### src/rtl/fanin_rr_collector_if.sv
// Handshake bundle between child result streams, the fan-in collector and its parent.
// Carries the per-channel request side, the registered output side and status.
interface fanin_rr_collector_if #(
    parameter int unsigned DATA_W = 8,
    parameter int unsigned NUM_CH = 5,
    parameter int unsigned SRC_W  = 3,
    parameter int unsigned CNT_W  = 16
);
    logic [NUM_CH-1:0]        in_valid;
    logic [NUM_CH*DATA_W-1:0] in_data;
    logic [NUM_CH-1:0]        in_ready;
    logic                     out_valid;
    logic [DATA_W-1:0]        out_data;
    logic [SRC_W-1:0]         out_src;
    logic                     out_ready;
    logic [CNT_W-1:0]         beat_cnt;
    logic                     busy;

    // Environment side: drives children and parent ready.
    modport master (
        output in_valid, in_data, out_ready,
        input  in_ready, out_valid, out_data, out_src, beat_cnt, busy
    );

    // Collector side.
    modport slave (
        input  in_valid, in_data, out_ready,
        output in_ready, out_valid, out_data, out_src, beat_cnt, busy
    );
endinterface

### src/rtl/fanin_rr_collector.sv
// Round-robin fan-in of NUM_CH child streams into one registered, source-tagged parent stream.
// Also counts delivered beats (saturating) and reports activity.
module fanin_rr_collector #(
    parameter int unsigned DATA_W = 8,
    parameter int unsigned NUM_CH = 5,
    parameter int unsigned SRC_W  = 3,
    parameter int unsigned CNT_W  = 16
) (
    input logic                 clk,
    input logic                 rst_n,
    fanin_rr_collector_if.slave bus
);
    localparam logic [SRC_W-1:0] LastRst = SRC_W'(NUM_CH - 1);
    localparam logic [SRC_W:0]   NumChW  = (SRC_W + 1)'(NUM_CH);

    logic              out_valid_q, out_valid_d;
    logic [DATA_W-1:0] out_data_q, out_data_d;
    logic [SRC_W-1:0]  out_src_q, out_src_d;
    logic [SRC_W-1:0]  last_q, last_d;
    logic [CNT_W-1:0]  cnt_q, cnt_d;

    logic [DATA_W-1:0] payload [NUM_CH];
    logic              grant_vld;
    logic [SRC_W-1:0]  grant_idx;
    logic [SRC_W:0]    cand_sum;
    logic [SRC_W-1:0]  cand;
    logic              free;
    logic              take;

    for (genvar i = 0; i < NUM_CH; i++) begin : g_unpack
        assign payload[i] = bus.in_data[i*DATA_W +: DATA_W];
    end

    // Walk channels starting just after the last grant, wrapping at NUM_CH.
    always_comb begin
        grant_vld = 1'b0;
        grant_idx = '0;
        cand_sum  = '0;
        cand      = '0;
        for (int unsigned k = 1; k <= NUM_CH; k++) begin
            cand_sum = {1'b0, last_q} + (SRC_W + 1)'(k);
            if (cand_sum >= NumChW) begin
                cand_sum = cand_sum - NumChW;
            end
            cand = cand_sum[SRC_W-1:0];
            if (!grant_vld && bus.in_valid[cand]) begin
                grant_vld = 1'b1;
                grant_idx = cand;
            end
        end
    end

    assign free = !out_valid_q || bus.out_ready;
    assign take = grant_vld && free;

    always_comb begin
        bus.in_ready = '0;
        if (take) begin
            bus.in_ready[grant_idx] = 1'b1;
        end
    end

    always_comb begin
        out_valid_d = out_valid_q;
        out_data_d  = out_data_q;
        out_src_d   = out_src_q;
        last_d      = last_q;
        cnt_d       = cnt_q;
        if (take) begin
            out_valid_d = 1'b1;
            out_data_d  = payload[grant_idx];
            out_src_d   = grant_idx;
            last_d      = grant_idx;
        end else if (out_valid_q && bus.out_ready) begin
            out_valid_d = 1'b0;
        end
        if (out_valid_q && bus.out_ready && (cnt_q != {CNT_W{1'b1}})) begin
            cnt_d = cnt_q + CNT_W'(1);
        end
    end

    always_ff @(posedge clk or negedge rst_n) begin
        if (!rst_n) begin
            out_valid_q <= 1'b0;
            out_data_q  <= '0;
            out_src_q   <= '0;
            last_q      <= LastRst;
            cnt_q       <= '0;
        end else begin
            out_valid_q <= out_valid_d;
            out_data_q  <= out_data_d;
            out_src_q   <= out_src_d;
            last_q      <= last_d;
            cnt_q       <= cnt_d;
        end
    end

    assign bus.out_valid = out_valid_q;
    assign bus.out_data  = out_data_q;
    assign bus.out_src   = out_src_q;
    assign bus.beat_cnt  = cnt_q;
    assign bus.busy      = out_valid_q || (bus.in_valid != '0);
endmodule

### src/flat_wrapper.sv
// flat-port wrapper written by rule: the top's interface ports become plain ports
module fanin_rr_collector_flat 
#(
    parameter int unsigned DATA_W = 8,
    parameter int unsigned NUM_CH = 5,
    parameter int unsigned SRC_W  = 3,
    parameter int unsigned CNT_W  = 16
)
  (clk, rst_n, bus_in_valid, bus_in_data, bus_out_ready, bus_in_ready, bus_out_valid, bus_out_data, bus_out_src, bus_beat_cnt, bus_busy);
  fanin_rr_collector_if #(.DATA_W(DATA_W), .NUM_CH(NUM_CH), .SRC_W(SRC_W), .CNT_W(CNT_W)) bus_i ();
  input logic clk;
  input logic rst_n;
  input wire logic [$bits(bus_i.in_valid)-1:0] bus_in_valid;
  input wire logic [$bits(bus_i.in_data)-1:0] bus_in_data;
  input wire logic [$bits(bus_i.out_ready)-1:0] bus_out_ready;
  output wire logic [$bits(bus_i.in_ready)-1:0] bus_in_ready;
  output wire logic [$bits(bus_i.out_valid)-1:0] bus_out_valid;
  output wire logic [$bits(bus_i.out_data)-1:0] bus_out_data;
  output wire logic [$bits(bus_i.out_src)-1:0] bus_out_src;
  output wire logic [$bits(bus_i.beat_cnt)-1:0] bus_beat_cnt;
  output wire logic [$bits(bus_i.busy)-1:0] bus_busy;
  assign bus_i.in_valid = bus_in_valid;
  assign bus_i.in_data = bus_in_data;
  assign bus_i.out_ready = bus_out_ready;
  assign bus_in_ready = bus_i.in_ready;
  assign bus_out_valid = bus_i.out_valid;
  assign bus_out_data = bus_i.out_data;
  assign bus_out_src = bus_i.out_src;
  assign bus_beat_cnt = bus_i.beat_cnt;
  assign bus_busy = bus_i.busy;
  fanin_rr_collector #(.DATA_W(DATA_W), .NUM_CH(NUM_CH), .SRC_W(SRC_W), .CNT_W(CNT_W)) u_core (.clk(clk), .rst_n(rst_n), .bus(bus_i));
endmodule
### config.mk
export PLATFORM = asap7
export DESIGN_NAME = fanin_rr_collector_flat
export DESIGN_NICKNAME = d
export VERILOG_FILES = /design/src/rtl/fanin_rr_collector_if.sv /design/src/rtl/fanin_rr_collector.sv /design/src/flat_wrapper.sv
export SDC_FILE = /design/constraint.sdc
export NUM_CORES = 1
export LEC_CHECK = 0
export BUFFER_PORTS_ARGS = -buffer_cell BUFx2_ASAP7_75t_R
export CORE_ASPECT_RATIO = 1.75
export CORE_UTILIZATION = 25
export CORNER = TC
export CTS_CLUSTER_DIAMETER = 15
export DETAILED_ROUTE_END_ITERATION = 7
export HOLD_SLACK_MARGIN = 10.0
export PLACE_DENSITY = 0.56
export RECOVER_POWER = 100
export SYNTH_ARGS = -nofsm -noshare
export SYNTH_HDL_FRONTEND = slang
export SYNTH_SLANG_ARGS = --single-unit
### constraint.sdc
# times in ps, capacitances in fF
create_clock -name clk -period 370 [get_ports clk]
set_clock_uncertainty 10 [all_clocks]
set_input_delay 18.5 -clock clk [delete_from_list [all_inputs] [get_ports clk]]
set_output_delay 18.5 -clock clk [all_outputs]
set_load 3 [all_outputs]
# After elaboration in Yosys (flattened, before gate mapping)
# Index checks and enable logic that the tools add are counted.
# totals
ff_bits	31
input_bits	48
out_inout_bits	34
# op_classes
add_sub_neg	11
n_lt_le_gt_ge	13
n_eq_ne	1
mux	33
bitwise	1
reduce_logical	17
# ops
cell	n
two-way mux 3 bit	10
binary-select mux 8 bit (select 3 bit)	1
less-than comparator 3 x 4 -> 1 bit (second input constant)	6
greater-or-equal comparator 4 x 3 -> 1 bit (second input constant)	5
adder 16 x 1 -> 16 bit (second input constant)	1
two-way mux 8 bit	2
!= test 16 bit (second input constant)	1
binary-select mux 1 bit (select 3 bit)	5
subtractor 3 bit (second input constant)	5
two-way mux 1 bit	13
adder 3 x 2 -> 4 bit (second input constant)	2
adder 3 x 3 -> 4 bit (second input constant)	2
logical AND 1 bit	8
zero test 1 bit	5
two-way mux 5 bit	1
nonzero test 5 bit	1
adder 3 x 1 -> 4 bit (second input constant)	1
greater-or-equal comparator 4 bit (second input constant)	1
NOT 3 -> 4 bit	1
demux 1 bit (select 3 bit)	1
greater-or-equal comparator 3 x 1 -> 1 bit (second input constant)	1
logical OR 1 bit	2
nonzero test 2 bit	1

# Depth between registers and ports, before layout
# Gate-level depths: netlist (run 1).
# logic_depth
ltp_word	23
mapped_depth	13

# Worst setup path after synthesis (run 1)
# Ideal clock, no wire load.
# synth_timing
path_kind	reg2reg
startpoint	reg u_core.last_q[2]
endpoint	reg u_core.out_data_q[1] (netlist: u_core.bus.out_data[1])
arrival_time_ps	380.5
setup_slack_ps	-39.5
path_stages_with_launch	12
period_less_slack_ps	409.5
cell_sequence	DFFASRHQNx1 -> BUFx6f -> BUFx6f -> AND2x2 -> OR4x1 -> OA211x2 -> AO21x1 -> AOI22x1 -> AND2x2 -> BUFx4f -> AO21x1 -> AO211x2
# synth_via
elab_chain_len	22
# synth_lines
item	line	source
start, declared	fanin_rr_collector.sv:19	logic [SRC_W-1:0] last_q, last_d;
start signal, assigned	fanin_rr_collector.sv:87	last_q <= LastRst;
start signal, assigned	fanin_rr_collector.sv:93	last_q <= last_d;
adder 3 x 1 -> 4 bit	fanin_rr_collector.sv:41	cand_sum = {1'b0, last_q} + (SRC_W + 1)'(k);
greater-or-equal comparator 4 x 3 -> 1 bit or subtractor 3 bit (tied branches)	fanin_rr_collector.sv:42, fanin_rr_collector.sv:43	
two-way mux 3 bit	fanin_rr_collector.sv:42	if (cand_sum >= NumChW) begin
binary-select mux 1 bit (select 3 bit)	fanin_rr_collector.sv:46	if (!grant_vld && bus.in_valid[cand]) begin
two-way mux 1 bit (not written as such)	fanin_rr_collector.sv:46	
two-way mux 1 bit	fanin_rr_collector.sv:46	
zero test 1 bit	fanin_rr_collector.sv:46	
logical AND 1 bit	fanin_rr_collector.sv:46	
[... 5 more ...]	-	
logical AND 1 bit	fanin_rr_collector.sv:46	
two-way mux 1 bit	fanin_rr_collector.sv:46	
zero test 1 bit	fanin_rr_collector.sv:46	
logical AND 1 bit	fanin_rr_collector.sv:46	
two-way mux 3 bit	fanin_rr_collector.sv:46	
NOT 3 -> 4 bit (not written as such)	fanin_rr_collector.sv:71	out_data_d = payload[grant_idx];
binary-select mux 8 bit (select 3 bit)	fanin_rr_collector.sv:71	
two-way mux 8 bit (not written as such) (2 in a row)	fanin_rr_collector.sv:71	
end signal, assigned	fanin_rr_collector.sv:91	out_data_q <= out_data_d;
end, declared	fanin_rr_collector.sv:17	logic [DATA_W-1:0] out_data_q, out_data_d;
# Parallel ways exist; a longest one is shown, timed or not. The select of a mux whose other input is x is not followed.
# A chain may end at the register's enable or synchronous reset.

# Final worst setup path (run 1)
# layout_timing
startpoint	reg u_core.last_q[1]
endpoint	out bus_in_ready[0]
# layout_via
elab_chain_len	23
# layout_lines
item	line	source
adder 3 x 1 -> 4 bit	fanin_rr_collector.sv:41	
greater-or-equal comparator 4 x 3 -> 1 bit or subtractor 3 bit (tied branches)	fanin_rr_collector.sv:42, fanin_rr_collector.sv:43	
two-way mux 3 bit	fanin_rr_collector.sv:42	
binary-select mux 1 bit (select 3 bit)	fanin_rr_collector.sv:46	
two-way mux 1 bit (not written as such)	fanin_rr_collector.sv:46	
two-way mux 1 bit	fanin_rr_collector.sv:46	
zero test 1 bit	fanin_rr_collector.sv:46	
logical AND 1 bit	fanin_rr_collector.sv:46	
[... 7 more ...]	-	
zero test 1 bit	fanin_rr_collector.sv:46	
logical AND 1 bit	fanin_rr_collector.sv:46	
two-way mux 3 bit	fanin_rr_collector.sv:46	
less-than comparator 3 x 4 -> 1 bit (not written as such) or greater-or-equal comparator 3 x 1 -> 1 bit (tied branches)	fanin_rr_collector.sv:59	bus.in_ready[grant_idx] = 1'b1;
logical AND 1 bit (not written as such)	fanin_rr_collector.sv:59	
two-way mux 1 bit (not written as such)	fanin_rr_collector.sv:59	
demux 1 bit (select 3 bit)	fanin_rr_collector.sv:59	
two-way mux 5 bit *	fanin_rr_collector.sv:58	if (take) begin
end, declared	flat_wrapper.sv:16	output wire logic [$bits(bus_i.in_ready)-1:0] bus_in_ready;
# Every way passes the cells marked *; elsewhere a longest branch is shown, timed or not. The select of a mux whose other input is x is not followed.

==> results of run 1 <==
flip-flops by register name (all words and copies together), names as in the netlist:
register	count
u_core.last_q	3
u_core.bus.out_src	1
u_core.bus.beat_cnt	16
u_core.bus.out_data	8
u_core.bus.out_valid	1
worst paths after layout:
kind	startpoint	endpoint	cells after the start
min in group asynchronous	rst_n	u_core.last_q[2]	6
worst min-delay path	bus_in_data[13]	u_core.bus.out_data[5]	4
worst max register to register	u_core.last_q[2]	u_core.bus.out_data[6]	13
worst max-delay path	u_core.last_q[1]	bus_in_ready[0]	12
worst min register to register	u_core.bus.out_src[2]	u_core.bus.out_src[2]	1
max in group asynchronous	rst_n	u_core.bus.out_data[2]	6
cell usage in the layout, fill, tap and decap left out, drive strengths merged:
| cell | netlist | routed |
|---|---|---|
| AND2 | 20 | 20 |
| AND3 | 18 | 18 |
| AND4 | 3 | 3 |
| AND5 | 1 | 1 |
| AO21 | 14 | 14 |
| AO211 | 10 | 10 |
| AO22 | 10 | 11 |
| AO221 | 2 | 2 |
| AO31 | 1 | 1 |
| AO32 | 2 | 2 |
| AOI21 | 6 | 6 |
| AOI211 | 1 | 1 |
| AOI22 | 2 | 2 |
| AOI221 | 2 | 2 |
| BUF | 18 | 221 |
| DFFASRHQN | 29 | 29 |
| INV | 41 | 41 |
| MAJ | 1 | 1 |
| NAND2 | 8 | 8 |
| NAND3 | 1 | 1 |
| NOR2 | 9 | 9 |
| NOR3 | 1 | 1 |
| OA21 | 32 | 32 |
| OA211 | 6 | 6 |
| OA22 | 1 | 1 |
| OA31 | 4 | 4 |
| OAI21 | 7 | 7 |
| OAI22 | 1 | 1 |
| OR2 | 10 | 10 |
| OR3 | 15 | 15 |
| OR4 | 9 | 9 |
| OR5 | 3 | 3 |
| TIEHI | 1 | 29 |
| XNOR2 | 9 | 9 |
worst min-delay path, delay by kind of cell:
kind                   cells  cell delay, ps
AOI/OAI and AO/OA          3              57
buffers and inverters      1              15
final cells by class:
type	instances	area, µm²	area share [%]
well taps	120	3.50	5.64
flip-flops and latches	29	11.0	17.7
tie cells	29	1.27	2.05
repair buffers	213	18.2	29.3
multi-input cells	210	25.1	40.4
clock buffers	8	1.06	1.72
inverters	41	1.94	3.13
through the flow:
| stage | instance area [µm²] | hold WS (ps) | power [mW] |
|---|---|---|---|
| 6_report | 62.0 | 11.8 | 1.50 |
| 5_1_grt | 62.0 | 10.0 | 1.55 |
| 4_1_cts | 59.7 | 10.2 | 1.42 |
| 3_5_place_dp | 53.0 | 29.5 | 1.22 |
| 3_3_place_gp | 53.0 | 28.8 | 1.22 |
| 2_1_floorplan | 40.9 | -18.2 | 1.04 |
power by group through the flow:
stage	Clock [mW]	Combinational [mW]	Sequential [mW]
after floorplan	0	0.856	0.179
after global placement	0	1.04	0.181
after detailed placement	0	1.04	0.182
after CTS	0.0878	1.15	0.180
after global routing	0.0901	1.28	0.178
final	0.0858	1.24	0.176
kinds of logic (layout without fill, tap and decap cells):
| kind of cell | count (synthesis) | after routing | share of synthesized area [%] |
|---|---|---|---|
| AND/OR/NAND/NOR | 98 | 98 | 23.4 |
| flip-flops | 29 | 29 | 28.2 |
| AO/OA/AOI/OAI | 101 | 102 | 33.8 |
| other | 1 | 29 | 0.112 |
| XOR/XNOR | 9 | 9 | 3.70 |
| buffers and inverters | 59 | 262 | 10.5 |
| adder cells (fa/ha/maj) | 1 | 1 | 0.336 |
metal layers:
layer	vias up	part of all wire, %
M1	1490	-
M2	1968	29
M3	150	58
M4	70	4.3
M5	0	8.3
M6	0	0
M7	-	0
cells in the mapped netlist (2+ instances only):
master       number  area share, %
AO221x1           2           0.75
OR5x1             3           0.90
INVx1            39            4.4
BUFx6f            5            1.9
OA211x2           6            1.8
NAND2x1           8            1.8
AO211x2          10            6.0
XNOR2x2           9            3.7
OR4x1             9            2.4
OA21x2           32            8.4
AND4x1            2           0.52
OR2x2            10            2.2
NOR2x1            9            2.0
AOI22x1           2           0.75
AND2x2           18            4.0
AO22x1            9            3.0
OA31x2            4            2.2
DFFASRHQNx1      29             28
OR3x1            15            3.4
BUFx12f           2            1.3
BUFx3             4           0.90
AO32x1            2           0.60
AND2x4            2           0.75
BUFx2             5           0.93
AOI21x1           6            1.8
BUFx4f            2           0.60
AO21x1           13            2.9
AOI221x1          2            1.0
INVx4             2           0.45
OAI21x1           7            2.1
AND3x1           18            4.0
repair_timing:
item                                    in CTS  in global routing
setup buffers                                8                 17
endpoints found under the setup margin      17                 22
pin swaps                                   19                 15
gates resized for setup                     23                 21
hold buffers                                53                  3
cloned                                       0                  2
endpoints found under the hold margin       40                  2
==> flow_summary.yaml, run 1 <==
final_layout:
  final_util_pct: 40.7
  drive_above_1_share_pct: 62.3
  fillers: 762
  layout.nets: 577
  n_antenna_cell: 0
  fin_cells: 650
  syn_to_final_growth_pct: 58.9
floorplanning:
  dieArea_um2: 212
  dieHeight_um: 18.5
  io-pin-count: 82
  start_util_pct: 25.6
  dieWidth_um: 11.4
  rows: 60
  core_um2: 152
timing:
  slew_viol_final: 0
  setup_ws_ps: -92.2
  tns_ps: -962
  rsz0062_at_grt: "yes"
  relSlewSlack_pct: 60.2
  tightestPinTransition_ps: 127
  fmax_mhz: 2160
  setup_viol: 17
  period_minus_slack_ps: 462
  hold_viol_final: 0
  post-route-period-util_pct: 125
global_route:
  grt_use_total_pct: 6.39
  grt_overflow: 0
  grt.busiest_layer: "M3"
  gr-usage-m4_pct: 0.948
  gr-usage-m2_pct: 10.3
  first_global_vias: 3687
  grt_max_degree: 29
  grt_util_m3_pct: 15.9
  grt_first_pass_wirelength_mm: 1.74
cts:
  numCtsBuffers: 5
  clk_path_buf_depth: 2
  insertion_delay_ps: 54
  cts_root_buffer: "BUFx4"
  cts_tree: "done"
  clkTransAtPathRegs_ps: 20
  cts.sinks: 29
  htreeDepth: 2
critical_path:
  crit_slowest_cell: "DFFASRHQNx1"
  critical_path_arrival_ps: 434
  r2r_slack_ps: -56
  path_class: "flop to primary output"
  cp-end-kind: "primary output"
  cpPeakStageDelay_ps: 61
  cp_data_required_time_ps: 342
  start_kind: "flop"
  path_max_fanout: 9
  crit_top_cell: "BUFx6f"
  worst-path-buf-inv: 4
  path_cells: "BUFx6f, BUFx12f, OR3x1, OA31x2, AND5x2, OR2x6, AO32x1, AO221x1, NOR3x1, BUFx3, AND3x4, BUFx6f"
  cpLargestDelayFamily: "simple AND/OR/NAND/NOR gates"
detailed_routing:
  drtIter0Drc: 79
  wirelength_mm: 1.16
  drc_errors: 0
  dr_wl_m3_um: 676
  via_count: 3678
  first_pass_iters: 4
  wl_per_cell_um: 1.79
  wl_m4_um: 50
  postRouteAntennaNets: 0
  vias_per_cell: 5.66
  wl_m2_um: 338
power_and_ir_drop:
  swShare_pct: 41.5
  seqPwrFrac_pct: 11.7
  clkPwrFrac_pct: 5.7
  power_leakage_nw: 50.5
  combPwrFrac_pct: 82.5
  ir_drop_mv: 7.28
  p_switching_mw: 0.621
  internal-power_mw: 0.876
  powerDensity_nw_per_um2: 24100
placed_design:
  placement.io_buffers: 81
  dpl.cell_count: 561
  hpwl_um: 897
  post-place-ws_ps: -52.1
  gp_congestion: 0.533
logic_synthesis:
  yosysUniqueCellTypes: 43
  synth_seq_area_share_pct: 28.2
  synth-async-reset-ratio_pct: 100
  yosys_warnings: 1
  synth_area_per_cell_um2: 0.131
  synth_area_um2: 39.0
  ys_ff_latch: 29
  synth-main-ff-cell: "DFFASRHQNx1"
  netlist_instances: 298
outcome:
  violations: "negative setup slack"
  status: "complete, but fails checks"
job:
  cap_violations: 0
min_path:
  min_path_type: "primary input to flop"
Power figures use the tool's default switching activity.
==> run 2, diff against run 1 <==
--- a/config.mk
+++ b/config.mk
@@ -12,7 +12,6 @@
 export CTS_CLUSTER_DIAMETER = 15
 export DETAILED_ROUTE_END_ITERATION = 7
 export HOLD_SLACK_MARGIN = 10.0
-export PLACE_DENSITY = 0.56
 export RECOVER_POWER = 100
 export SYNTH_ARGS = -nofsm -noshare
 export SYNTH_HDL_FRONTEND = slang
==> run 2 against run 1 <==
Effect of this change: hold slack hardly changed; critical endpoint unchanged; flip-flop and latch count stayed put; via count is 0.44% higher; highest routed layer unchanged; sequential power hardly changed; total power is 5.9% lower; clock power is 27% lower; the run still ends with negative setup slack unresolved.
==> flow_summary.yaml, run 2 (synthesis results as in run 1) <==
detailed_routing:
  wirelength_mm: 1.11
  first_pass_iters: 2
  via_count: 3694
  vias_per_cell: 5.79
  drc_errors: 0
  wl_m2_um: 332
  wl_m4_um: 59
  postRouteAntennaNets: 0
  dr_wl_m3_um: 627
  wl_per_cell_um: 1.74
  drtIter0Drc: 39
timing:
  tightestPinTransition_ps: 132
  relSlewSlack_pct: 58.7
  rsz0062_at_grt: "yes"
  period_minus_slack_ps: 474
  slew_viol_final: 0
  hold_viol_final: 0
  fmax_mhz: 2110
  setup_viol: 17
  setup_ws_ps: -104
  post-route-period-util_pct: 128
outcome:
  violations: "negative setup slack"
  status: "complete, but fails checks"
critical_path:
  reg2regPathDepth: 12
  crit_start: "u_core.last_q[2]"
  r2r_slack_ps: -60
  path_class: "flop to primary output"
  path_max_fanout: 9
  r2r_end: "u_core.bus.out_data[4]"
  r2r-start: "u_core.last_q[2]"
  critical_path_arrival_ps: 445
  cp_data_required_time_ps: 342
  start_kind: "flop"
  cp-end-kind: "primary output"
  endpoint: "bus_in_ready[0]"
cts:
  numCtsBuffers: 5
  cts_tree: "done"
  insertion_delay_ps: 54
  clkTransAtPathRegs_ps: 19
  clk_path_buf_depth: 2
  htreeDepth: 2
  cts_root_buffer: "BUFx4"
  cts.sinks: 29
placed_design:
  hpwl_um: 890
  post-place-ws_ps: -61.7
  gp_congestion: 0.561
  placement.io_buffers: 81
  dpl.cell_count: 566
final_layout:
  drive_above_1_share_pct: 61.2
  layout.nets: 565
  layout_commonest_cell: "BUFx2"
  largest_reg_flops: 16
  final_cell_mix: "BUFx2 (133), BUFx3 (53), INVx1 (38)"
  n_antenna_cell: 0
  fin_cells: 638
  final_util_pct: 39.4
  syn_to_final_growth_pct: 53.7
power_and_ir_drop:
  combPwrFrac_pct: 83.0
  power_leakage_nw: 47.8
  clkPwrFrac_pct: 4.4
  powerDensity_nw_per_um2: 23500
  ir_drop_mv: 6.47
  internal-power_mw: 0.810
  seqPwrFrac_pct: 12.5
  p_switching_mw: 0.598
  swShare_pct: 42.5
global_route:
  grt_overflow: 0
  grt_use_total_pct: 6.34
  grt_first_pass_wirelength_mm: 1.74
  first_global_vias: 3768
  grt_max_degree: 29
min_path:
  min_path_cells: 4
  min_path_type: "primary input to flop"
floorplanning:
  dieHeight_um: 18.5
  rows: 60
  dieArea_um2: 212
  core_um2: 152
  io-pin-count: 82
  dieWidth_um: 11.4
  start_util_pct: 25.6
job:
  cap_violations: 0
-- run 2: changes by cell type in the layout (fill, tap and decap cells not counted), sizes merged --
cell / change
OA31: +1
AO22: -1
OAI21: +1
BUF: -13
-- run 2: critical path, stage by stage, from the launching register on --
cell,delay (ps)
DFFASRHQNx1,61
BUFx6f,26
BUFx12f,22
OR2x2,21
OA31x2,24
AND5x1,45
NOR2x1,24
AND3x4,33
AO221x1,41
NOR3x1,20
BUFx3,22
AND3x2,29
BUFx6f,18
-- run 2: worst min path at each step --
stage	start	endpoint	slack [ps]
2_1_floorplan	rst_n	u_core.last_q[2]	-18
3_3_place_gp	bus_out_ready	u_core.bus.out_valid	29
3_5_place_dp	bus_out_ready	u_core.bus.out_valid	29
4_1_cts	bus_in_data[38]	u_core.bus.out_data[6]	10
5_1_grt	bus_in_data[27]	u_core.bus.out_data[3]	10
6_report	bus_in_data[23]	u_core.bus.out_data[7]	12
-- run 2: layout make-up --
type                            count  area, µm²
Tie cell                           29       1.27
Fill cell                         745       92.2
Clock buffer                        8      0.729
Timing Repair Buffer              200       16.8
Inverter                           41       1.91
Tap cell                          120       3.50
Multi-Input combinational cell    211       24.8
Sequential cell                    29       11.0
-- run 2: stage by stage --
stage | setup TNS [ps] | instance area [µm²] | power [mW] | hold WS [ps]
floorplan | -374 | 40.9 | 1.04 | -18.2
global placement | -793 | 53.6 | 1.23 | 28.7
detailed placement | -899 | 53.6 | 1.24 | 29.1
CTS | -995 | 59.7 | 1.41 | 10.1
global route | -1243 | 60.0 | 1.46 | 10.3
finish | -1024 | 60.0 | 1.41 | 11.8
-- run 2: power groups by stage --
stage / registers, mW / logic [mW] / clock network (mW)
4_1_cts: 0.177 / 1.17 / 0.0644
2_1_floorplan: 0.179 / 0.856 / 0
3_5_place_dp: 0.181 / 1.05 / 0
6_report: 0.177 / 1.17 / 0.0624
3_3_place_gp: 0.180 / 1.05 / 0
5_1_grt: 0.179 / 1.21 / 0.0672
-- run 2: what timing repair did --
action / in CTS / in global routing
endpoints found under the setup margin: 17 / 21
hold buffers: 44 / 3
cloned: 2 / 0
resized for setup: 20 / 0
endpoints found under the hold margin: 40 / 3
pin swaps: 6 / 8
setup buffers: 13 / 2
-- run 2: routing by layer --
metal  part of all wire, %  GRT usage, %
M2                      30          10.4
M3                      56          15.3
M4                     5.3          1.02
M5                     8.2          3.75
M6                       0             0
M7                       0             0
==> run 3, diff against run 2 <==
--- a/config.mk
+++ b/config.mk
@@ -5,6 +5,7 @@
 export SDC_FILE = /design/constraint.sdc
 export NUM_CORES = 1
 export LEC_CHECK = 0
+export ABC_AREA = 1
 export BUFFER_PORTS_ARGS = -buffer_cell BUFx2_ASAP7_75t_R
 export CORE_ASPECT_RATIO = 1.75
 export CORE_UTILIZATION = 25
==> run 3 against run 2 <==
Effect of this change: the flow still finishes with violations (negative setup slack); critical path type unchanged; global-route usage up 0.52 points; flip-flop and latch count is the same; synthesized cell count increased by 20%; core utilization increased by 2.0 points; clock-buffer cell count is 1 lower; register-to-register slack got worse by 25 ps; via count increased by 8.7%; design area increased by 16%; critical endpoint unchanged.
==> flow_summary.yaml, run 3 <==
logic_synthesis:
  synth-main-ff-cell: "DFFASRHQNx1"
  synth-async-reset-ratio_pct: 100
  yosys_warnings: 1
  synth_top_cells_by_area: "DFFASRHQNx1 (26%), OAI21x1 (13%), NOR2x1 (7.6%), INVx1 (7.1%), AND2x2 (6.6%)"
  synth_top_area_share_pct: 25.8
  netlist_instances: 358
  ys_ff_latch: 29
  synth_area_um2: 42.6
  yosysUniqueCellTypes: 35
  synthTopCellsByCount: "INVx1 (69), OAI21x1 (47), NOR2x1 (37)"
  synthMostInstantiatedCell: "INVx1"
  synth_seq_area_share_pct: 25.8
  synth_area_per_cell_um2: 0.119
  synth_top_area_cell: "DFFASRHQNx1"
floorplanning:
  core_um2: 167
  dieWidth_um: 11.9
  rows: 63
  dieArea_um2: 229
  start_util_pct: 25.5
  dieHeight_um: 19.3
  io-pin-count: 82
critical_path:
  r2r_end: "u_core.bus.out_data[6]"
  reg2regPathDepth: 16
  r2r-start: "u_core.last_q[1]"
  start_kind: "flop"
  cp_data_required_time_ps: 342
  path_max_fanout: 5
  cp-end-kind: "primary output"
  r2r_slack_ps: -85
  critical_path_arrival_ps: 448
  path_class: "flop to primary output"
final_layout:
  final_cell_mix: "BUFx2 (171), INVx1 (67), BUFx3 (62)"
  fillers: 794
  n_antenna_cell: 0
  largest_reg_flops: 16
  drive_above_1_share_pct: 54.4
  final_cell_area_um2: 69.3
  layout_commonest_cell: "BUFx2"
  layout.nets: 687
  syn_to_final_growth_pct: 62.7
min_path:
  hold_start: "bus_in_data[2]"
  hold_end: "u_core.bus.out_data[2]"
  min_path_type: "primary input to flop"
  min_path_cells: 6
placed_design:
  gp_congestion: 0.558
  placement.io_buffers: 81
  dpl_cell_area_um2: 59.1
  hpwl_um: 929
cts:
  clk_path_buf_depth: 2
  cts_root_buffer: "BUFx4"
  numCtsBuffers: 5
  insertion_delay_ps: 54
  htreeDepth: 2
  cts.sinks: 29
  cts_tree: "done"
  clkTransAtPathRegs_ps: 21
global_route:
  first_global_vias: 4233
  grt_overflow: 0
  grt_first_pass_wirelength_mm: 1.98
  grt_max_degree: 29
  grt_use_total_pct: 6.85
timing:
  setup_viol: 17
  hold_viol_final: 0
  post-route-period-util_pct: 129
  relSlewSlack_pct: 59.9
  setup_ws_ps: -107
  tightestPinTransition_ps: 128
  slew_viol_final: 0
  rsz0062_at_grt: "yes"
  tns_ps: -1368
  fmax_mhz: 2100
  period_minus_slack_ps: 477
detailed_routing:
  vias_per_cell: 5.24
  wl_per_cell_um: 1.59
  drtIter0Drc: 53
  wirelength_mm: 1.22
  via_count: 4014
  first_pass_iters: 4
  drc_errors: 0
  postRouteAntennaNets: 0
outcome:
  violations: "negative setup slack"
  status: "complete, but fails checks"
job:
  cap_violations: 0
## run 3: worst max-delay path: stages, from the launching register on
cell,delay [ps]
DFFASRHQNx1,62
BUFx3,28
XOR2x2,45
BUFx6f,24
NAND3x1,11
AOI21x1,19
NOR3x1,21
OAI21x1,26
NOR2x2,21
NAND3x2,27
NOR2x2,19
NOR2x2,19
AND2x4,24
AND3x4,25
BUFx6f,18
## run 3: how the worst max path moves through the flow
stage | to | startpoint | slack (ps) | depth (start not counted)
floorplan | bus_in_ready[0] | u_core.last_q[0] | -64 | 15
global placement | bus_in_ready[4] | u_core.last_q[1] | -69 | 13
detailed placement | u_core.bus.out_data[5] | u_core.last_q[1] | -71 | 14
CTS | bus_in_ready[0] | u_core.last_q[0] | -112 | 16
global route | bus_in_ready[0] | u_core.last_q[2] | -126 | 16
finish | bus_in_ready[0] | u_core.last_q[2] | -107 | 14
## run 3: kinds of logic (layout without fill, tap and decap cells)
kind of cell / Yosys count / after routing / synth area share, %
XOR/XNOR: 10 / 10 / 3.77
AND/OR/NAND/NOR: 138 / 138 / 34.3
AO/OA/AOI/OAI: 94 / 94 / 24.8
other: 1 / 29 / 0.103
buffers and inverters: 86 / 340 / 11.2
flip-flops: 29 / 29 / 25.8
## run 3: timing repair
| action | CTS | global route |
|---|---|---|
| gates cloned | 1 | 0 |
| pin swaps | 27 | 15 |
| setup buffers | 15 | 1 |
| resized for setup | 32 | 2 |
| hold buffers | 90 | 0 |
| endpoints found under the hold margin | 37 | 0 |
| setup endpoints to repair | 17 | 17 |
## run 3: area by class of cell
| type | instances | area (µm²) | area share (%) |
|---|---|---|---|
| Tie cell | 29 | 1.27 | 1.83 |
| Inverter | 74 | 3.37 | 4.86 |
| Clock inverter | 1 | 0.102 | 0.147 |
| Clock buffer | 7 | 0.889 | 1.28 |
| Tap cell | 126 | 3.67 | 5.30 |
| Sequential cell | 29 | 11.0 | 15.9 |
| Timing Repair Buffer | 258 | 21.7 | 31.2 |
| Multi-Input combinational cell | 242 | 27.3 | 39.5 |
## run 3: through the flow
step | std cells | hold WS [ps] | utilization [%] | setup slack, ps
after floorplan | 386 | -18.2 | - | -63.8
after global routing | 766 | 11.1 | 41.4 | -126
after global placement | 652 | 33.2 | 35.3 | -69.4
final | 766 | 11.6 | 41.4 | -107
after CTS | 765 | 10.2 | 41.4 | -112
after detailed placement | 652 | 33.4 | 35.3 | -71.4
## run 3: per-layer routing
metal | GRT usage (%) | up-vias | wire length, µm
M5 | 2.88 | 0 | 73
M2 | 10.8 | 2136 | 343
M7 | 0 | - | 0
M1 | - | 1650 | -
M6 | 0 | 0 | 0
M3 | 17.2 | 166 | 729
M4 | 1.72 | 62 | 73
Power of run 3 is left out: the tool's default activity adds up to more than one toggle a clock period on the data nets, which glitch-free logic cannot reach.
